$ cat config.mk
export PLATFORM = ihp-sg13g2
export DESIGN_NAME = regfile_multiport_flat
export DESIGN_NICKNAME = d
export VERILOG_FILES = /design/src/rtl/regfile_multiport_pkg.sv /design/src/rtl/regfile_multiport_if.sv /design/src/rtl/regfile_multiport_clear_seq.sv /design/src/rtl/regfile_multiport.sv /design/src/flat_wrapper.sv
export SDC_FILE = /design/constraint.sdc
export NUM_CORES = 1
export LEC_CHECK = 0
export ABC_AREA = 1
export BUFFER_PORTS_ARGS = -buffer_cell sg13g2_buf_2
export CAP_MARGIN = 40
export CORE_UTILIZATION = 30
export CTS_CLUSTER_SIZE = 6
export DETAILED_ROUTE_END_ITERATION = 16
export GPL_ROUTABILITY_DRIVEN = 0
export SYNTH_ARGS = -nofsm -noshare
export SYNTH_HDL_FRONTEND = slang
export SYNTH_SLANG_ARGS = --single-unit
$ cat constraint.sdc
create_clock -name clk -period 1.9 [get_ports clk]
set_input_delay 0.38 -clock clk [delete_from_list [all_inputs] [get_ports clk]]
set_output_delay 0.38 -clock clk [all_outputs]
set_load 0.02 [all_outputs]
$ cat src/rtl/regfile_multiport_pkg.sv
// Shared definitions for the register file: default sizes, clear-sequencer
// state type and the address-width helper.
package regfile_pkg;

  localparam int DEF_XLEN  = 32;
  localparam int DEF_NREGS = 32;

  typedef enum logic {
    RF_CLEAR = 1'b0,
    RF_RUN   = 1'b1
  } rf_state_e;

  // Address width for a power-of-two register count (at least one bit).
  function automatic int addrWidth(input int nregs);
    return (nregs <= 2) ? 1 : $clog2(nregs);
  endfunction

endpackage

$ cat src/rtl/regfile_multiport_if.sv
// Bus between decode/writeback and the register file: one write port,
// NREAD flattened read ports and the status outputs.
interface regfile_multiport_if #(
  parameter int XLEN  = 32,
  parameter int AW    = 5,
  parameter int NREAD = 2
) ();

  logic                  write;
  logic [AW-1:0]         wr_addr;
  logic [XLEN-1:0]       wr_data;
  logic [NREAD*AW-1:0]   rd_addr;
  logic [NREAD*XLEN-1:0] rd_data;
  logic                  ready;
  logic                  wr_drop;

  modport master (
    output write, wr_addr, wr_data, rd_addr,
    input  rd_data, ready, wr_drop
  );

  modport slave (
    input  write, wr_addr, wr_data, rd_addr,
    output rd_data, ready, wr_drop
  );

endinterface

$ cat src/rtl/regfile_multiport_clear_seq.sv
// Post-reset clear sequencer: walks every register index once, then
// reports ready and stays in RUN until the next reset.
module regfile_clear_seq
  import regfile_pkg::*;
#(
  parameter  int NREGS = DEF_NREGS,
  localparam int AW    = addrWidth(NREGS)
) (
  input  logic          clk,
  input  logic          reset,
  output logic          clr_active,
  output logic [AW-1:0] clr_idx,
  output logic          ready
);

  rf_state_e state;

  assign clr_active = (state == RF_CLEAR);

  // State, clear index and ready flag; a reset at any point restarts at index 0.
  always_ff @(posedge clk) begin
    if (reset) begin
      state   <= RF_CLEAR;
      clr_idx <= '0;
      ready   <= 1'b0;
    end else if (state == RF_CLEAR) begin
      clr_idx <= clr_idx + 1'b1;
      if (clr_idx == AW'(NREGS - 1)) begin
        state <= RF_RUN;
        ready <= 1'b1;
      end
    end
  end

endmodule

$ cat src/rtl/regfile_multiport.sv
// Multi-read-port CPU register file with a single write port, registered
// reads, optional write-first forwarding, optional hard-wired zero register
// and a sequenced clear after reset.
module regfile_multiport
  import regfile_pkg::*;
#(
  parameter  int XLEN     = DEF_XLEN,
  parameter  int NREGS    = DEF_NREGS,
  parameter  int NREAD    = 2,
  parameter  int BYPASS   = 1,
  parameter  int ZERO_REG = 1,
  localparam int AW       = addrWidth(NREGS)
) (
  input logic               clk,
  input logic               reset,
  regfile_multiport_if.slave bus
);

  logic [XLEN-1:0]       mem [NREGS];
  logic                  clrActive;
  logic [AW-1:0]         clrIdx;
  logic                  memWe;
  logic [AW-1:0]         memAddr;
  logic [XLEN-1:0]       memData;
  logic [AW-1:0]         ra;
  logic [NREAD*XLEN-1:0] rdNext;

  regfile_clear_seq #(.NREGS(NREGS)) u_clear (
    .clk       (clk),
    .reset     (reset),
    .clr_active(clrActive),
    .clr_idx   (clrIdx),
    .ready     (bus.ready)
  );

  // Write-port mux: the clear sequencer owns the port until RUN.
  always_comb begin
    memWe   = 1'b0;
    memAddr = bus.wr_addr;
    memData = bus.wr_data;
    if (!reset) begin
      if (clrActive) begin
        memWe   = 1'b1;
        memAddr = clrIdx;
        memData = '0;
      end else if (bus.write && !(ZERO_REG != 0 && bus.wr_addr == '0)) begin
        memWe = 1'b1;
      end
    end
  end

  // Single-write-port storage array.
  always_ff @(posedge clk) begin
    if (memWe) mem[memAddr] <= memData;
  end

  // Next read data per port; the zero-register test precedes forwarding so
  // a write to x0 can never leak onto a read of x0.
  always_comb begin
    rdNext = '0;
    ra     = '0;
    for (int unsigned k = 0; k < NREAD; k++) begin
      ra = bus.rd_addr[k*AW +: AW];
      if (ZERO_REG != 0 && ra == '0)
        rdNext[k*XLEN +: XLEN] = '0;
      else if (BYPASS != 0 && bus.write && bus.wr_addr == ra)
        rdNext[k*XLEN +: XLEN] = bus.wr_data;
      else
        rdNext[k*XLEN +: XLEN] = mem[ra];
    end
  end

  // Registered read data, forced to zero during reset and clear.
  always_ff @(posedge clk) begin
    if (reset || clrActive) bus.rd_data <= '0;
    else                    bus.rd_data <= rdNext;
  end

  // One-cycle flag for a write that arrived while the clear was running.
  always_ff @(posedge clk) begin
    if (reset) bus.wr_drop <= 1'b0;
    else       bus.wr_drop <= clrActive && bus.write;
  end

endmodule
$ cat src/flat_wrapper.sv
// flat-port wrapper written by rule: the top's interface ports become plain ports
module regfile_multiport_flat import regfile_pkg::*;
#(
  parameter  int XLEN     = DEF_XLEN,
  parameter  int NREGS    = DEF_NREGS,
  parameter  int NREAD    = 2,
  parameter  int BYPASS   = 1,
  parameter  int ZERO_REG = 1,
  localparam int AW       = addrWidth(NREGS)
)
  (clk, reset, bus_write, bus_wr_addr, bus_wr_data, bus_rd_addr, bus_rd_data, bus_ready, bus_wr_drop);
  regfile_multiport_if #(.XLEN(XLEN), .NREAD(NREAD)) bus_i ();
  input logic clk;
  input logic reset;
  input wire logic [$bits(bus_i.write)-1:0] bus_write;
  input wire logic [$bits(bus_i.wr_addr)-1:0] bus_wr_addr;
  input wire logic [$bits(bus_i.wr_data)-1:0] bus_wr_data;
  input wire logic [$bits(bus_i.rd_addr)-1:0] bus_rd_addr;
  output wire logic [$bits(bus_i.rd_data)-1:0] bus_rd_data;
  output wire logic [$bits(bus_i.ready)-1:0] bus_ready;
  output wire logic [$bits(bus_i.wr_drop)-1:0] bus_wr_drop;
  assign bus_i.write = bus_write;
  assign bus_i.wr_addr = bus_wr_addr;
  assign bus_i.wr_data = bus_wr_data;
  assign bus_i.rd_addr = bus_rd_addr;
  assign bus_rd_data = bus_i.rd_data;
  assign bus_ready = bus_i.ready;
  assign bus_wr_drop = bus_i.wr_drop;
  regfile_multiport #(.XLEN(XLEN), .NREGS(NREGS), .NREAD(NREAD), .BYPASS(BYPASS), .ZERO_REG(ZERO_REG)) u_core (.clk(clk), .reset(reset), .bus(bus_i));
endmodule
$ cat ihp-sg13g2_excerpts/config.mk
# Excerpt of ihp-sg13g2/config.mk
# A value set with ?= is a default, which the design's own settings replace.
export DONT_USE_CELLS += \
sg13g2_lgcp_1 \
sg13g2_sighold \
sg13g2_slgcp_1 \
sg13g2_dfrbp_2
export MIN_ROUTING_LAYER    ?= Metal2
export MAX_ROUTING_LAYER    ?= Metal5
$ cat ihp-sg13g2_excerpts/tech.lef
# Excerpt of ihp-sg13g2/lef/sg13g2_tech.lef
LAYER Metal1
  TYPE ROUTING ;
  DIRECTION HORIZONTAL ;
  PITCH 0.42 ;
  WIDTH 0.16 ;
END Metal1
LAYER Metal2
  TYPE ROUTING ;
  DIRECTION VERTICAL ;
  PITCH 0.48 ;
  WIDTH 0.20 ;
END Metal2
LAYER Metal3
  TYPE ROUTING ;
  DIRECTION HORIZONTAL ;
  PITCH 0.42 ;
  WIDTH 0.20 ;
END Metal3
LAYER Metal4
  TYPE ROUTING ;
  DIRECTION VERTICAL ;
  PITCH 0.48 ;
  WIDTH 0.20 ;
END Metal4
LAYER Metal5
  TYPE ROUTING ;
  DIRECTION HORIZONTAL ;
  PITCH 0.42 ;
  WIDTH 0.20 ;
END Metal5
# Excerpt of ihp-sg13g2/lef/sg13g2_stdcell.lef
SITE CoreSite
  CLASS CORE ;
  SIZE 0.48 BY 3.78 ;
END CoreSite
$ cat ihp-sg13g2_excerpts/setRC.tcl
# Excerpt of ihp-sg13g2/setRC.tcl
# Resistance in kohm and capacitance in pF, per um of wire. Final timing uses extracted values instead.
set_layer_rc -layer Metal2 -resistance 2.53519E-03 -capacitance 1.69121E-04
set_layer_rc -layer Metal3 -resistance 1.54329E-03 -capacitance 1.82832E-04
set_layer_rc -layer Metal4 -resistance 6.31424E-04 -capacitance 1.66454E-04
set_layer_rc -layer Metal5 -resistance 6.84051E-04 -capacitance 8.57431E-05
set_wire_rc -signal -resistance 2.07259E-03 -capacitance 1.73072E-04
set_wire_rc -clock -resistance 2.48603E-03 -capacitance 1.44812E-04
$ cat ihp-sg13g2_excerpts/cells.lib
/* Parts of the Liberty data used for synthesis and timing (excerpt, values as in the source).
   Cells: for some kinds of gate, the type with the most total area after synthesis of run 1. Some
   cells of the worst setup path after synthesis of run 1 are included. Delay tables are given for
   some arcs of that path. Further tables are examples, with their first few index points only.
   Other cells, attributes and tables are omitted. */
/* ihp-sg13g2/lib/sg13g2_stdcell_typ_1p20V_25C.lib */
library (sg13g2_stdcell_typ_1p20V_25C) {
  delay_model : table_lookup;
  capacitive_load_unit (1,pf);
  leakage_power_unit : "1pW";
  time_unit : "1ns";
  voltage_unit : "1V";
  input_threshold_pct_fall : 50;
  input_threshold_pct_rise : 50;
  nom_temperature : 25;
  nom_voltage : 1.2;
  output_threshold_pct_fall : 50;
  output_threshold_pct_rise : 50;
  slew_lower_threshold_pct_fall : 20;
  slew_lower_threshold_pct_rise : 20;
  slew_upper_threshold_pct_fall : 80;
  slew_upper_threshold_pct_rise : 80;
  operating_conditions (sg13g2_stdcell_typ_1p20V_25C) {
    process : 1;
    temperature : 25;
    voltage : 1.2;
  }
  lu_table_template (TIMING_DELAY_7x7ds1) {
    variable_1 : input_net_transition;
    variable_2 : total_output_net_capacitance;
  }
  power_lut_template (passive_POWER_7x1ds1) {
    variable_1 : input_transition_time;
  }
  cell (sg13g2_buf_16) {
    area : 45.36;
    cell_leakage_power : 1385.39;
    pin (X) {
      direction : "output";
      function : "A";
      max_capacitance : 4.8;
    }
    pin (A) {
      direction : "input";
      capacitance : 0.0170499;
    }
  }
  cell (sg13g2_dfrbpq_1) {
    area : 48.9888;
    cell_leakage_power : 510.516;
    pin (Q) {
      direction : "output";
      function : "IQ";
      max_capacitance : 0.3;
    }
    pin (CLK) {
      direction : "input";
      capacitance : 0.00276968;
      internal_power () {
        rise_power (passive_POWER_7x1ds1) {
          index_1 ("0.0186, 0.0966");
          values ( \
            "0.0110468, 0.0106605" \
          );
        }
      }
    }
    pin (D) {
      direction : "input";
      capacitance : 0.00141962;
    }
    pin (RESET_B) {
      direction : "input";
      capacitance : 0.00508666;
    }
    ff (IQ,IQN) {
      clear : "RESET_B'";
      clocked_on : "CLK";
      next_state : "D";
    }
  }
  cell (sg13g2_nand2_1) {
    area : 7.2576;
    cell_leakage_power : 81.2456;
    pin (Y) {
      direction : "output";
      function : "!(A*B)";
      max_capacitance : 0.3;
    }
    pin (A) {
      direction : "input";
      capacitance : 0.00288593;
    }
    pin (B) {
      direction : "input";
      capacitance : 0.00297812;
    }
  }
  cell (sg13g2_nand2b_1) {
    area : 9.072;
    pin (Y) {
      direction : "output";
      function : "!(!A_N*B)";
      max_capacitance : 0.3;
      timing () {
        related_pin : "B";
        timing_sense : negative_unate;
        timing_type : combinational;
        cell_fall (TIMING_DELAY_7x7ds1) {
          index_1 ("0.0186, 0.0966, 0.174, 0.3294, 0.6408, 1.263, 2.5074");
          index_2 ("0.001, 0.0234, 0.039, 0.0648, 0.108, 0.18, 0.3");
          values ( \
            "0.0378554, 0.132506, 0.196462, 0.302053, 0.478916, 0.773413, 1.26427", \
            "0.0611691, 0.167966, 0.232847, 0.338875, 0.515902, 0.81089, 1.30158", \
            "0.0754259, 0.198831, 0.266945, 0.37446, 0.551809, 0.846785, 1.33795", \
            "0.0940075, 0.24977, 0.326231, 0.441276, 0.622631, 0.918241, 1.40941", \
            "0.118875, 0.329258, 0.423382, 0.556032, 0.754215, 1.0608, 1.55492", \
            "0.15409, 0.447406, 0.570418, 0.737968, 0.97323, 1.31611, 1.83709", \
            "0.205912, 0.609021, 0.783527, 1.00924, 1.31097, 1.72908, 2.32408" \
          );
        }
      }
    }
    pin (A_N) {
      direction : "input";
      capacitance : 0.00224218;
    }
    pin (B) {
      direction : "input";
      capacitance : 0.00302537;
    }
  }
  cell (sg13g2_o21ai_1) {
    area : 9.072;
    cell_leakage_power : 126.64;
    pin (Y) {
      direction : "output";
      function : "!((A1+A2)*B1)";
      max_capacitance : 0.3;
    }
    pin (A1) {
      direction : "input";
      capacitance : 0.00337155;
    }
    pin (A2) {
      direction : "input";
      capacitance : 0.0033406;
    }
    pin (B1) {
      direction : "input";
      capacitance : 0.00320963;
    }
  }
  cell (sg13g2_xnor2_1) {
    area : 14.5152;
    pin (Y) {
      direction : "output";
      function : "!(A^B)";
      max_capacitance : 0.3;
      timing () {
        related_pin : "B";
        timing_sense : non_unate;
        timing_type : combinational;
        cell_rise (TIMING_DELAY_7x7ds1) {
          index_1 ("0.0186, 0.0966, 0.174, 0.3294, 0.6408, 1.263, 2.5074");
          index_2 ("0.001, 0.0234, 0.039, 0.0648, 0.108, 0.18, 0.3");
          values ( \
            "0.04714, 0.18021, 0.270233, 0.418857, 0.667403, 1.08137, 1.77114", \
            "0.0754391, 0.216223, 0.306536, 0.455278, 0.70431, 1.11826, 1.80917", \
            "0.0931871, 0.250497, 0.341779, 0.490536, 0.739384, 1.15429, 1.84316", \
            "0.117208, 0.310498, 0.410206, 0.56315, 0.812356, 1.22616, 1.91621", \
            "0.149833, 0.402467, 0.524303, 0.697577, 0.959387, 1.37655, 2.06584", \
            "0.191337, 0.52849, 0.685582, 0.903255, 1.20989, 1.66133, 2.36013", \
            "0.243792, 0.692733, 0.905899, 1.19166, 1.58563, 2.13011, 2.91259" \
          );
        }
      }
    }
    pin (A) {
      direction : "input";
      capacitance : 0.00562179;
    }
    pin (B) {
      direction : "input";
      capacitance : 0.00508831;
    }
  }
}
## Word level (Yosys, flattened, before mapping)

Memories as Yosys holds them, arrays and structs flattened. A register that Yosys moved wholly into a read port is not among the register bits.
Index checks and enable logic that the tools add are counted.

- Register bits: 8
- Memory bits (writable): 1,024
- Input bits: 50
- Output and inout bits: 66
- Logic and storage cells: 29
- Memories: 1

- Add/subtract/negate cells: 1
- Equality and inequality tests: 1
- Muxes and demuxes: 11
- Bitwise gates (word level): 1
- Reductions and logical operators: 10

Memory list:

| name | words | width | read ports | clocked after memory_dff | wr ports | line | RTL |
|---|---|---|---|---|---|---|---|
| u_core.mem | 32 | 32 | 2 | 2 | 1 | regfile_multiport.sv:19 | `logic [XLEN-1:0] mem [NREGS];` |

Operators by type and width:

| operator | number |
|---|---|
| 32-bit 2-to-1 mux | 2 |
| 5-bit logical NOT | 3 |
| 5-bit 2-to-1 mux | 2 |
| 1-bit 2-to-1 mux | 7 |
| 5-bit by 1-bit adder with 5-bit output (second input constant) | 1 |
| 5-bit == test (second input constant) | 1 |
| 2-bit OR reduction | 2 |
| 1-bit logical AND | 2 |
| 2-bit AND reduction | 1 |
| 1-bit logical NOT | 1 |
| 1-bit logical OR | 1 |
| 1-bit inverter | 1 |

## Logic depth before layout (Yosys ltp)

Gate-level depths: netlist of run 1.

- Depth in word-level cells: 8
- Mapped depth: 16
- Mapped depth without buffers: 12

## By module

A second synthesis of run 1 with hierarchy kept.

- Cells, all modules: 7,974
- Area, all modules: 119,470.8 um^2

By module, submodules not included:

| module | instances | cells an instance | area an instance (um^2) | sequential area each (um^2) |
|---|---|---|---|---|
| regfile_multiport | 1 | 7,939 | 118,857.5 | 53,348.8 |
| regfile_clear_seq | 1 | 35 | 613.3 | 342.9 |

## Worst setup path after synthesis of run 1

Ideal clock, no wire load.

- Path kind: input-to-reg
- From: input port reset
- To: register, netlist name u_core.bus.rd_data[23]
- Library setup time: 0.122 ns
- Arrival time: 1.379 ns
- Data required time: 1.778 ns
- Setup slack: 0.399 ns
- Cell stages on the path: 14
- Path buffers: 5
- Cells stage by stage: buf_16 > inv_8 > nand2_2 > buf_8 > buf_16 > nand2_2 > nand2_2 > xnor2_1 > nand3_1 > nor2_2 > buf_8 > buf_16 > nand2b_1 > a21oi_2

- Word-level cells in the longest chain between the ends: 2

RTL lines:

| what | line | RTL |
|---|---|---|
| start: declaration | flat_wrapper.sv:14 | `input logic reset;` |
| 1-bit logical OR | regfile_multiport.sv:75 | `if (reset \|\| clrActive) bus.rd_data <= '0;` |
| 2-bit OR reduction (no line) | n/a |  |

Every way passes these cells.
A chain may end at the register's enable or synchronous reset.

## Worst setup path in the final report of run 1

- From: register u_core.u_clear.state
- To: memory u_core.mem[3][5]

- Word-level cells in the longest chain between the ends: 4
- Elaborated cells on any way between the ends: 8
- Those cells by class: 8 x mux

RTL lines:

| what | line | RTL |
|---|---|---|
| start: declaration | regfile_multiport_clear_seq.sv:16 | `rf_state_e state;` |
| start signal: assignment | regfile_multiport_clear_seq.sv:23 | `state <= RF_CLEAR;` |
| start signal: assignment | regfile_multiport_clear_seq.sv:29 | `state <= RF_RUN;` |
| 1-bit 2-to-1 mux | regfile_multiport.sv:42 | `if (clrActive) begin` |
| 1-bit 2-to-1 mux | regfile_multiport.sv:41 | `if (!reset) begin` |
| 1-bit 2-to-1 mux | regfile_multiport.sv:54 | `if (memWe) mem[memAddr] <= memData;` |
| 1-bit 2-to-1 mux (not written as such) | regfile_multiport.sv:54 |  |
| end: declaration | regfile_multiport.sv:19 |  |

Parallel ways exist; a longest one is shown, timed or not.

## Use of the excerpt's cells after synthesis of run 1

Cells by type:

| cell type | number | area of all instances (um^2) |
|---|---|---|
| dfrbpq_1 | 1,096 | 53,691.7 |
| o21ai_1 | 1,799 | 16,320.5 |
| nand2_1 | 1,553 | 11,271.1 |
| buf_16 | 223 | 10,115.3 |
| nand2b_1 | 190 | 1,723.7 |
| xnor2_1 | 6 | 87.1 |
| types not in the excerpt (28) | 3,329 | 29,590.8 |
| total | 8,196 | 122,800.2 |

## Cell delays on the worst setup path before layout of run 1

Ideal clock, no wire load.

- Path kind: input-to-reg
- Arrival at the input port: 0.3800 ns

Arc by arc:

| cell type | arc | transitions | input transition (ns) | load (pF) | cell delay (ns) |
|---|---|---|---|---|---|
| buf_16 | A to X | fall to fall | 0.0000 | 0.0514 | 0.0632 |
| inv_8 | A to Y | fall to rise | 0.0250 | 0.0089 | 0.0204 |
| nand2_2 | B to Y | rise to fall | 0.0137 | 0.0084 | 0.0480 |
| buf_8 | A to X | fall to fall | 0.0369 | 0.0337 | 0.0833 |
| buf_16 | A to X | fall to fall | 0.0287 | 0.0322 | 0.0735 |
| nand2_2 | A to Y | fall to rise | 0.0224 | 0.0057 | 0.0282 |
| nand2_2 | A to Y | rise to fall | 0.0222 | 0.0246 | 0.0811 |
| xnor2_1 | B to Y | fall to rise | 0.0844 | 0.0086 | 0.1184 |
| nand3_1 | A to Y | rise to fall | 0.1084 | 0.0055 | 0.1018 |
| nor2_2 | B to Y | fall to rise | 0.0832 | 0.0087 | 0.0754 |
| buf_8 | A to X | rise to rise | 0.0643 | 0.0693 | 0.1050 |
| buf_16 | A to X | rise to rise | 0.0490 | 0.0302 | 0.0765 |
| nand2b_1 | B to Y | rise to fall | 0.0229 | 0.0060 | 0.0604 |
| a21oi_2 | A2 to Y | fall to rise | 0.0503 | 0.0014 | 0.0634 |

- Arrival time: 1.3787 ns
- Data required time: 1.7781 ns
- Setup slack: 0.3994 ns

==> summary.md, run 1 <==
| Metric | Value |
|---|---|
| Status | `complete, but fails checks` |
| Failing checks | `max-fanout violations` |
| Clock transition at path regs | `0.02 ns` |
| IO Port Bufs | `115` |
| Die area | `455000 um^2` |
| Routed length per instance | `33.3 um` |
| VDD IR max | `15400 uV` |
| Mux cell area share after synthesis | `0.0739%` |
| Max-fanout violation count | `1` |
| Internal power | `0.0579 W` |
| Hold slack final | `0.203 ns` |
| Num ports | `116` |
| CP endpoint kind | `flip-flop` |
| Register area share after synthesis | `43.7%` |
| Dpl hpwl | `270 mm` |
| Die W | `675 um` |
| Yosys reg bits | `1096` |
| Pwr per Cell Area | `501 nW/um^2` |
| Worst skew pair latency | `0.46 ns` |
| Gate power share | `11.0%` |
| Compound-Gate Fraction of Synth Area | `20.3%` |
| Final Critical Period | `1.74 ns` |
| Worst-path cell with the longest stage delay | `dfrbpq_1` |
| Worst reg2reg path depth | `13` |
| Worst R2R Setup Slack | `0.16 ns` |
| Worst setup SP type | `flip-flop` |
| Hold path startpoint | `bus_wr_data[3]` |
| Share of layout cells above drive strength 1 | `14.6%` |
| Ant. Diodes | `0` |
| Vias in the first global route | `60374` |
| CP peak stage delay | `0.26 ns` |
| RSZ-0062 raised after global routing | `false` |
| Row count | `168` |
| WP buf/inv | `7` |
| Largest net degree at the start of global routing | `17` |
| Drt initial violations | `4674` |
| Capture point of the worst reg-to-reg path | `u_core.mem[3][5]$_DFFE_PP_` |
| Post-CTS Setup Bufs | `0` |
| Clock Power Share | `36.8%` |
| Syn_area_per_cell | `15.0 um^2` |
| Final setup viols | `0` |
| Htree depth | `5` |
| Crit-path max FO | `8` |
| Simple-Gate Fraction of Synth Area | `19.8%` |
| GR Layer Usage Metal4 | `0.280%` |
| Nets | `10416` |
| Endpoint, Worst Hold | `u_core.mem[26][3]$_DFFE_PP_` |
| Metal3 usage in global routing | `17.1%` |
| Final Max Slew Viols | `0` |
| Flop pwr share | `52.2%` |
| DIE HEIGHT | `675 um` |
| Avg Vias per Cell | `6.11` |
| Grt total ovfl | `0` |
| Gr usage total | `9.45%` |
| Yosys warns | `1` |
| WL final | `345 mm` |
| Area grow syn2layout | `18.9%` |
| Most Used Layer, Global Route | `Metal2` |
| Total CTS buffers | `232` |
| Reg2reg start | `u_core.u_clear.state$_SDFF_PP0_` |
| Sink Count | `1096` |
| Worst path top cell family by delay | `buffers and inverters` |
| Switch share | `20.8%` |
| Final Hold Viols | `0` |
| Via count | `63409` |
| Core area | `406000 um^2` |
| Drt pass-1 iters | `5` |
| Worst slew margin | `79.7%` |
| Synth Cell Area | `123000 um^2` |
| Slew @ Worst Pin | `0.508 ns` |
| ANT nets after route | `0` |
| Well Taps | `0` |
| Fin crit share | `91.7%` |
| Leak Pwr | `17100 nW` |
| CTS Root Cell | `buf_16` |
| Initial antenna violation count | `5` |
| Critical path class | `flip-flop to flip-flop` |
| Utilization after layout | `35.9%` |
| Starting density of the core | `30.2%` |
| Worst Path Arrival | `2.06 ns` |
| Sw power | `0.0152 W` |
| First-pass GRT wire length | `488 mm` |
| Critical Path RT | `2.22 ns` |
| MaxCap Viol Count | `0` |
| CTS max path bufs | `4` |
| Fmax | `0.574 GHz` |
| Xor/xnor share of the synthesized area | `0.0709%` |
| CTS tree | `built` |
| Crit path top cell by count | `nand2_2` |
| Metal2 GRT Util | `20.6%` |
| Final Skew | `0.0132 ns` |
| Hold Crit Depth | `3` |
| Type of the most critical hold path | `input port to flip-flop` |
| Post-synthesis instance total | `8196` |
| CP Cell Sequence | `inv_8 > nand2_2 > buf_1 > nand2_1 > nand2_2 > buf_1 > nor3_2 > buf_8 > nand2_2 > buf_4 > buf_4 > buf_2 > o21ai_1` |
| Largest family of logic cells by synthesized area | `compound AO/OA/AOI/OAI gates` |
| Drt drc | `0` |
| Distinct cell type count after synthesis | `34` |
worst min-delay path, stage by stage:
cell and delay (ns):
buf_2 0.06, nand2_1 0.09, o21ai_1 0.08
placed cells by master, fill, tap and decap left out, types with 3 or more instances in the layout:
cell / Yosys / layout
nor3_1: 51 / 51
and3_1: 20 / 20
buf_8: 52 / 294
inv_4: 3 / 3
nor2_1: 230 / 230
a221oi_1: 3 / 3
nor2_2: 8 / 8
a22oi_1: 6 / 6
o21ai_1: 1799 / 1799
buf_16: 223 / 278
dfrbpq_1: 1096 / 1096
inv_2: 4 / 5
inv_8: 4 / 4
tiehi: 1 / 1096
nor3_2: 10 / 10
nand2_1: 1553 / 1553
nand3_1: 622 / 622
inv_1: 542 / 542
a21oi_1: 930 / 930
nand2b_1: 190 / 190
buf_4: 111 / 240
a21o_1: 8 / 8
nand2_2: 218 / 218
nand3b_1: 6 / 6
buf_1: 180 / 637
and2_1: 8 / 8
buf_2: 249 / 447
nand4_1: 6 / 6
nor2b_1: 48 / 48
xnor2_1: 6 / 6
mux2_1: 5 / 5
through the flow:
step                std cells  setup slack (ns)  power, W  cell area, um^2  TNS, ns
CTS                     10374             0.102    0.0728           146000        0
detailed placement      10131            -0.187    0.0461           135000    -3.20
global route            10374            0.0261    0.0751           146000        0
finish                  10374             0.158    0.0731           146000        0
floorplan                9291             0.399    0.0432           131000        0
global placement        10125            -0.195    0.0459           135000    -3.52
synthesized netlist by cell type:
library cell | number | area share [%]
a21o_1 | 8 | 0.083
a21oi_1 | 930 | 6.9
a21oi_2 | 1 | 0.012
a221oi_1 | 3 | 0.035
a22oi_1 | 6 | 0.053
and2_1 | 8 | 0.059
and3_1 | 20 | 0.21
buf_1 | 180 | 1.1
buf_16 | 223 | 8.2
buf_2 | 249 | 1.8
buf_4 | 111 | 1.3
buf_8 | 52 | 1.0
dfrbpq_1 | 1096 | 44
inv_1 | 542 | 2.4
inv_2 | 4 | 0.024
inv_4 | 3 | 0.027
inv_8 | 4 | 0.059
mux2_1 | 5 | 0.074
nand2_1 | 1553 | 9.2
nand2_2 | 218 | 1.9
nand2b_1 | 190 | 1.4
nand2b_2 | 2 | 0.024
nand3_1 | 622 | 4.6
nand3b_1 | 6 | 0.062
nand4_1 | 6 | 0.053
nor2_1 | 230 | 1.4
nor2_2 | 8 | 0.071
nor2b_1 | 48 | 0.35
nor2b_2 | 1 | 0.010
nor3_1 | 51 | 0.38
nor3_2 | 10 | 0.13
o21ai_1 | 1799 | 13
tiehi | 1 | 0.0059
xnor2_1 | 6 | 0.071
state kept, by name, indices dropped and copies added (netlist names):
name,flops
u_core.u_clear.ready,1
u_core.bus.rd_data,64
u_core.u_clear.state,1
u_core.u_clear.clr_idx,5
u_core.bus.wr_drop,1
u_core.mem,1024
cell type report:
type / instances / area [um^2]
fill: 26069 / 260000
sequential: 1096 / 53700
multi-input combinational: 5731 / 49500
timing repair buffer: 1656 / 20800
clock buffer: 241 / 10900
tie: 1096 / 7950
inverter: 553 / 3080
clock inverter: 1 / 7.26
worst max-delay path by stage:
stage                                    start                                 to  slack, ns  cells past startpoint
2_1_floorplan                            reset  u_core.bus.rd_data[23]$_SDFF_PP0_       0.40                     14
3_3_place_gp                    bus_rd_addr[7]  u_core.bus.rd_data[63]$_SDFF_PP0_      -0.19                     14
3_5_place_dp                    bus_rd_addr[7]  u_core.bus.rd_data[63]$_SDFF_PP0_      -0.19                     14
4_1_cts        u_core.u_clear.state$_SDFF_PP0_         u_core.mem[3][5]$_DFFE_PP_       0.10                     13
5_1_grt        u_core.u_clear.state$_SDFF_PP0_         u_core.mem[3][5]$_DFFE_PP_       0.03                     13
6_report       u_core.u_clear.state$_SDFF_PP0_         u_core.mem[3][5]$_DFFE_PP_       0.16                     13
metal layers:
layer | routed length (um) | share of wire [%]
Metal3 | 170000 | 49
Metal4 | 20100 | 5.8
Metal2 | 154000 | 45
Metal5 | 1180 | 0.34
power by group through the flow:
stage / registers, W / logic, W / clock network [W]
4_1_cts: 0.0381 / 0.00781 / 0.0269
3_5_place_dp: 0.0383 / 0.00776 / 0
3_3_place_gp: 0.0383 / 0.00760 / 0
5_1_grt: 0.0384 / 0.00886 / 0.0278
2_1_floorplan: 0.0376 / 0.00562 / 0
6_report: 0.0382 / 0.00801 / 0.0269
logic make-up (layout without fill, tap and decap cells):
logic type	Yosys count	count (layout)
AND/OR/NAND/NOR	2973	2973
flip-flops	1096	1096
multiplexers	5	5
AO/OA/AOI/OAI	2747	2747
buffers and inverters	1368	2451
other	1	1096
XOR/XNOR	6	6
what timing repair did:
action / 4_1_cts / 5_1_grt
setup endpoints to repair: 0 / 4
endpoints found under the hold margin: 1 / 0
hold buffers: 1 / 0
resized for setup: 0 / 1
Power figures use the tool's default switching activity.
==> run 2: changes to the inputs <==
- ABC_AREA: 1 -> default
- CORE_UTILIZATION: 30 -> 62
- GPL_ROUTABILITY_DRIVEN: 0 -> 1
- PLACE_DENSITY: default -> 0.82
==> run 2 against run 1 <==
  * The flow finishes with violations (max-fanout violations, negative setup slack)
  * Setup slack worse by 0.22 ns
  * Sequential share of layout area rose by 3.4 points
  * Combinational power shrank 12%
  * Largest cell class unchanged
  * Clock-buffer cell count stayed put
  * Via count is 32% lower
  * Area after synthesis fell by 11%
  * Critical endpoint is now u_core.bus.rd_data[42]$_SDFF_PP0_
  * Routed wire length down 21%
  * Non-clock buffer count fell by 658
  * Clock skew fell by 0.0026 ns
  * Largest power group unchanged
  * Flip-flop and latch count stayed put
  * Sequential power decreased by 3%
  * Global-route usage grew 7.1 points
==> summary.md, run 2 <==
| Metric | Value |
|---|---|
| Most common cell after layout, fill and taps aside | `mux2_1` |
| CTS max path bufs | `4` |
| Clock transition at path regs | `0.02 ns` |
| Metal4 WL post-DR | `20.0 mm` |
| DP Worst Slack | `-0.269 ns` |
| Internal power | `0.0579 W` |
| CP endpoint kind | `flip-flop` |
| Num ports | `116` |
| Main synth FF type | `dfrbpq_1` |
| DIE HEIGHT | `455 um` |
| Final Hold Viols | `0` |
| VDD IR max | `8290 uV` |
| Core area | `174000 um^2` |
| CTS Root Cell | `buf_16` |
| Die area | `207000 um^2` |
| Via count | `42901` |
| Initial antenna violation count | `0` |
| Area contributors post-synth | `dfrbpq_1, mux2_1, mux4_1` |
| Clock Power Share | `37.7%` |
| Xor/xnor share of the synthesized area | `0.173%` |
| Critical Path RT | `2.17 ns` |
| WL final | `273 mm` |
| Worst skew pair latency | `0.42 ns` |
| Ant. Diodes | `0` |
| Largest net degree at the start of global routing | `17` |
| Flop pwr share | `52.3%` |
| ANT nets after route | `0` |
| DR WL Metal3 | `120 mm` |
| Yosys warns | `1` |
| Slew @ Worst Pin | `0.471 ns` |
| Yosys top cell area share | `49.2%` |
| CTS tree | `built` |
| Mux cell area share after synthesis | `35.3%` |
| Crit-path max FO | `8` |
| Pwr per Cell Area | `527 nW/um^2` |
| Grt total ovfl | `0` |
| Most frequent cells in the layout | `mux2_1, tiehi, dfrbpq_1` |
| Failing checks | `max-fanout violations, negative setup slack` |
| Hold slack final | `0.230 ns` |
| IO Port Bufs | `115` |
| Largest family of logic cells by synthesized area | `multiplexers` |
| Nets | `6088` |
| Leak Pwr | `3830 nW` |
| Synth Cell Area | `109000 um^2` |
| Worst setup SP type | `input port` |
| Starting density of the core | `62.7%` |
| Most instantiated cells after synthesis | `mux2_1, dfrbpq_1, mux4_1` |
| Sw power | `0.0126 W` |
| Post-synthesis instance total | `4229` |
| Switch share | `17.9%` |
| Final setup viols | `1` |
| Worst slew margin | `81.2%` |
| Die W | `455 um` |
| Compound-Gate Fraction of Synth Area | `2.91%` |
| Avg Vias per Cell | `7.10` |
| Distinct cell type count after synthesis | `38` |
| Dpl hpwl | `197 mm` |
| MaxCap Viol Count | `0` |
| Htree depth | `5` |
| WP buf/inv | `4` |
| Worst path top cell family by delay | `buffers and inverters` |
| Hold-fix buffers at CTS | `0` |
| Routed length per instance | `45.2 um` |
| Placer Congestion | `0.529` |
| Yosys reg bits | `1096` |
| Max-fanout violation count | `1` |
| Area grow syn2layout | `22.3%` |
| Drt initial violations | `3663` |
| Gr usage total | `16.5%` |
| Worst Path Arrival | `2.23 ns` |
| Critical path class | `input port to flip-flop` |
| Vias in the first global route | `42684` |
| Type of the most critical hold path | `input port to flip-flop` |
| Total CTS buffers | `232` |
| Area leader, netlist | `dfrbpq_1` |
| Row count | `110` |
| Drt drc | `0` |
| Final Critical Period | `1.96 ns` |
| Register area share after synthesis | `49.2%` |
| RSZ-0062 raised after global routing | `false` |
| Syn_area_per_cell | `25.8 um^2` |
| Metal2 WL | `132 mm` |
| Utilization after layout | `76.7%` |
| Max reg flops | `1024` |
| Drt pass-1 iters | `5` |
| First-pass GRT wire length | `385 mm` |
| Reg with most FFs | `u_core.mem` |
| Fmax | `0.509 GHz` |
| Worst-path cell with the longest stage delay | `and2_1` |
| Most common cell in the synthesized netlist | `mux2_1` |
| CP Cell Sequence | `buf_2 > buf_1 > nor2_1 > and2_1 > buf_1 > buf_2 > a221oi_1 > nand3_1 > nand2_1 > o21ai_1` |
| Simple-Gate Fraction of Synth Area | `4.88%` |
| Sink Count | `1096` |
| Well Taps | `0` |
| Final Skew | `0.0106 ns` |
| Gate power share | `10.0%` |
| Share of layout cells above drive strength 1 | `15.5%` |
| Fin crit share | `103%` |
| Largest registers | `u_core.mem (1024), u_core.bus.rd_data (64), u_core.u_clear.clr_idx (5)` |
| Final Max Slew Viols | `0` |
| Status | `complete, but fails checks` |
| Worst setup margin | `-0.0642 ns` |
| CP peak stage delay | `0.26 ns` |
==> run 2: cell types whose count changed after synthesis, moves of 162 or more <==
cell	before	now
buf_16	223	54
o21ai_1	1799	106
nand2_2	218	2
mux2_1	5	1273
nand3_1	622	92
a21oi_1	930	18
nand2_1	1553	97
inv_1	542	11
nand2b_1	190	28
mux4_1	0	406
==> run 2: routing by layer <==
metal	vias up	global-route usage, %	share of wire (%)
Metal1	19732	-	-
Metal2	20846	39.4	48
Metal3	2265	26.3	44
Metal4	58	1.65	7.3
Metal5	-	0.124	0.35
==> run 2: final timing paths <==
check,slack (ns),startpoint,to,depth (start not counted)
setup / recovery,-0.06,bus_rd_addr[8],u_core.bus.rd_data[42]$_SDFF_PP0_,10
hold / removal,0.23,bus_write,u_core.bus.wr_drop$_SDFF_PP0_,3
hold reg to reg,0.28,u_core.mem[0][2]$_DFFE_PP_,u_core.mem[0][2]$_DFFE_PP_,1
setup reg to reg,0.09,u_core.u_clear.state$_SDFF_PP0_,u_core.bus.rd_data[6]$_SDFF_PP0_,10
==> run 2: kinds of logic after synthesis <==
family,after synthesis
buf+inv,529
other cells,1
simple gates,616
compound gates,294
flops,1096
xor+xnor,13
mux,1680
==> run 2: final cells by class <==
| class | count | area, um^2 |
|---|---|---|
| timing repair buffer | 998 | 13600 |
| clock buffer | 241 | 10900 |
| clock inverter | 1 | 7.26 |
| tie | 1096 | 7950 |
| multi-input combinational | 2603 | 47300 |
| sequential | 1096 | 53700 |
| fill | 5896 | 40600 |
| inverter | 11 | 59.9 |
==> run 2: per-stage QoR <==
step                area, um^2  total power [W]  TNS (ns)  std cells
finish                  134000           0.0705   -0.0642       6046
global route            134000           0.0717         0       6046
CTS                     134000           0.0700         0       6041
detailed placement      123000           0.0437    -18.74       5797
global placement        123000           0.0435     -7.97       5793
floorplan               117000           0.0416         0       5324
==> run 2: tightest hold or removal path: stages <==
cell and delay (ns):
buf_2 0.06, inv_1 0.10, nor2_1 0.07
==> run 2: power by group through the flow <==
stage	logic [W]	registers [W]	clock network, W
6_report	0.00706	0.0369	0.0265
5_1_grt	0.00743	0.0370	0.0272
4_1_cts	0.00688	0.0368	0.0263
3_5_place_dp	0.00675	0.0370	0
3_3_place_gp	0.00661	0.0368	0
2_1_floorplan	0.00526	0.0363	0
==> run 2: repair_timing <==
action | 4_1_cts | 5_1_grt
setup endpoints to repair | 3 | 257
resized for setup | 1 | 8
pin swaps | 1 | 2
setup buffers | 2 | 5
==> run 3: changes to the inputs <==
- CORE_UTILIZATION: 62 -> 65
- PLACE_DENSITY: 0.82 -> 0.85
- clock period: 1.9 -> 2.4 ns (I/O delays scaled with it)
==> run 3 against run 2 <==
  * The flow finishes with violations (max-fanout violations)
  * Critical path depth up 1
  * Non-clock buffer count down 120
  * Flip-flop and latch count unchanged
  * Critical path type unchanged
  * Die area down 4.3%
  * First-iteration DRC count up 4.3%
  * Final cell count down 2.0%
  * Clock power down 21%
  * Worst hold slack better by 0.034 ns
  * Setup slack better by 0.34 ns
  * Sequential share of layout area up 1.5 points
  * Register-to-register slack better by 0.20 ns
  * Clock-buffer cell count unchanged
==> summary.md, run 3 (synthesis gave the netlist of run 2 again) <==
| Metric | Value |
|---|---|
| Fin crit share | `88.7%` |
| Filler Cell Count | `5608` |
| Routed length per instance | `45.5 um` |
| Max-fanout violation count | `1` |
| Pwr per Cell Area | `432 nW/um^2` |
| Crit path to | `u_core.mem[27][3]$_DFFE_PP_` |
| Reg2reg start | `u_core.u_clear.state$_SDFF_PP0_` |
| CTS max path bufs | `4` |
| Vias in the first global route | `42632` |
| IO Port Bufs | `115` |
| Dpl hpwl | `196 mm` |
| Critical path class | `input port to flip-flop` |
| Row count | `108` |
| CTS tree | `built` |
| Grt total ovfl | `0` |
| Worst slew margin | `79.0%` |
| Placed cell areas | `118000 um^2` |
| Well Taps | `0` |
| Fmax | `0.470 GHz` |
| Die W | `445 um` |
| CP endpoint kind | `flip-flop` |
| WL final | `270 mm` |
| Clock transition at path regs | `0.02 ns` |
| Share of layout cells above drive strength 1 | `12.1%` |
| Power Total | `0.0555 W` |
| Drt drc | `0` |
| Area grow syn2layout | `17.8%` |
| Total CTS buffers | `232` |
| First-pass GRT wire length | `382 mm` |
| Core area | `167000 um^2` |
| Initial antenna violation count | `1` |
| Drt pass-1 iters | `5` |
| Critical Path RT | `2.69 ns` |
| Drt initial violations | `3822` |
| Final Max Slew Viols | `0` |
| Final setup viols | `0` |
| Gr usage total | `17.2%` |
| Die area | `198000 um^2` |
| Reg with most FFs | `u_core.mem` |
| Via count | `43046` |
| Seq. cell area | `53700 um^2` |
| DIE HEIGHT | `445 um` |
| Final Skew | `0.00962 ns` |
| Post-CTS Resized | `0` |
| Worst reg2reg path depth | `9` |
| Most Used Layer, Global Route | `Metal2` |
| Failing checks | `max-fanout violations` |
| Most common cell after layout, fill and taps aside | `mux2_1` |
| Setup crit start | `reset` |
| Num ports | `116` |
| Final Instance Count excl. Fillers | `5926` |
| Starting density of the core | `65.3%` |
| CTS Root Cell | `buf_16` |
| GR Layer Usage Metal4 | `1.75%` |
| Design area | `129000 um^2` |
| Metal3 usage in global routing | `27.3%` |
| Worst setup SP type | `input port` |
| Leak Pwr | `3550 nW` |
| RSZ-0062 raised after global routing | `false` |
| Worst Path Arrival | `2.42 ns` |
| Post-CTS Setup Bufs | `0` |
| Largest registers | `u_core.mem (1024), u_core.bus.rd_data (64), u_core.u_clear.clr_idx (5)` |
| Hold-fix buffers at CTS | `0` |
| Final Hold Viols | `0` |
| ANT nets after route | `0` |
| MaxCap Viol Count | `0` |
| Htree depth | `5` |
| Max reg flops | `1024` |
| Worst skew pair latency | `0.42 ns` |
| Largest net degree at the start of global routing | `17` |
| Fin Setup TNS | `0 ns` |
| Metal2 WL | `129 mm` |
| DR WL Metal3 | `119 mm` |
| Status | `complete, but fails checks` |
| VDD IR max | `6610 uV` |
| Placer Congestion | `0.536` |
| Crit-path max FO | `8` |
| Nets | `5968` |
| Metal4 WL post-DR | `21.3 mm` |
| Slew @ Worst Pin | `0.527 ns` |
| Final Critical Period | `2.13 ns` |
| Area of the multi-input gates | `47300 um^2` |
| Sink Count | `1096` |
| DP Cell Count | `5684` |
| Avg Vias per Cell | `7.26` |
| Metal2 GRT Util | `40.9%` |
| Capture point of the worst reg-to-reg path | `u_core.mem[27][3]$_DFFE_PP_` |
| Worst R2R Setup Slack | `0.29 ns` |
| Most frequent cells in the layout | `mux2_1, dfrbpq_1, tiehi` |
| Ant. Diodes | `0` |
| Type of the most critical hold path | `input port to flip-flop` |
| Hold slack final | `0.263 ns` |
run 3: changes by cell type in the layout (fill, tap and decap cells not counted):
| cell | before | now |
|---|---|---|
| buf_1 | 325 | 418 |
| buf_16 | 279 | 242 |
| buf_2 | 325 | 311 |
| buf_4 | 78 | 76 |
| buf_8 | 232 | 72 |
| dfrbpq_1 | 1095 | 1096 |
| dfrbpq_2 | 1 | 0 |
| nor2_1 | 161 | 165 |
| nor2_2 | 8 | 4 |
run 3: worst max-delay path: stages:
cell	delay, ns
buf_2	0.11
buf_2	0.13
or2_2	0.15
buf_8	0.11
buf_1	0.13
buf_2	0.19
buf_1	0.21
and2_1	0.34
buf_4	0.20
buf_1	0.19
mux2_1	0.15
run 3: layout make-up:
class,instances,area share [%]
multi-input combinational,2603,36.8
timing repair buffer,878,6.76
tie,1096,6.18
clock buffer,241,8.50
clock inverter,1,0.00564
sequential,1096,41.7
inverter,11,0.0465
run 3: through the flow:
step / setup slack, ns / utilization (%)
floorplan: 0.707 / -
global placement: 0.0364 / 70.4
detailed placement: -0.0564 / 70.4
CTS: 0.354 / 77.0
global route: 0.208 / 77.0
finish: 0.272 / 77.0
run 3: routing by layer:
metal / up-vias / share of wire, %
Metal5: - / 0.54
Metal4: 95 / 7.9
Metal3: 2520 / 44
Metal2: 20962 / 48
Metal1: 19469 / -
run 3: power breakdown:
| part | internal (W) | switching (W) |
|---|---|---|
| combinational | 0.00311 | 0.00218 |
| clock | 0.0146 | 0.00646 |
| sequential | 0.0279 | 0.00133 |
run 3: how the worst min path moves through the flow:
stage | from | to | slack [ns] | cells past startpoint
after CTS | reset | u_core.u_clear.ready$_SDFFE_PP0P_ | 0.18 | 2
after detailed placement | u_core.mem[0][7]$_DFFE_PP_ | u_core.mem[0][7]$_DFFE_PP_ | 0.28 | 1
after floorplan | u_core.mem[0][23]$_DFFE_PP_ | u_core.mem[0][23]$_DFFE_PP_ | 0.26 | 1
after global routing | reset | u_core.u_clear.ready$_SDFFE_PP0P_ | 0.19 | 2
final | reset | u_core.u_clear.ready$_SDFFE_PP0P_ | 0.26 | 2
after global placement | u_core.mem[0][19]$_DFFE_PP_ | u_core.mem[0][19]$_DFFE_PP_ | 0.28 | 1
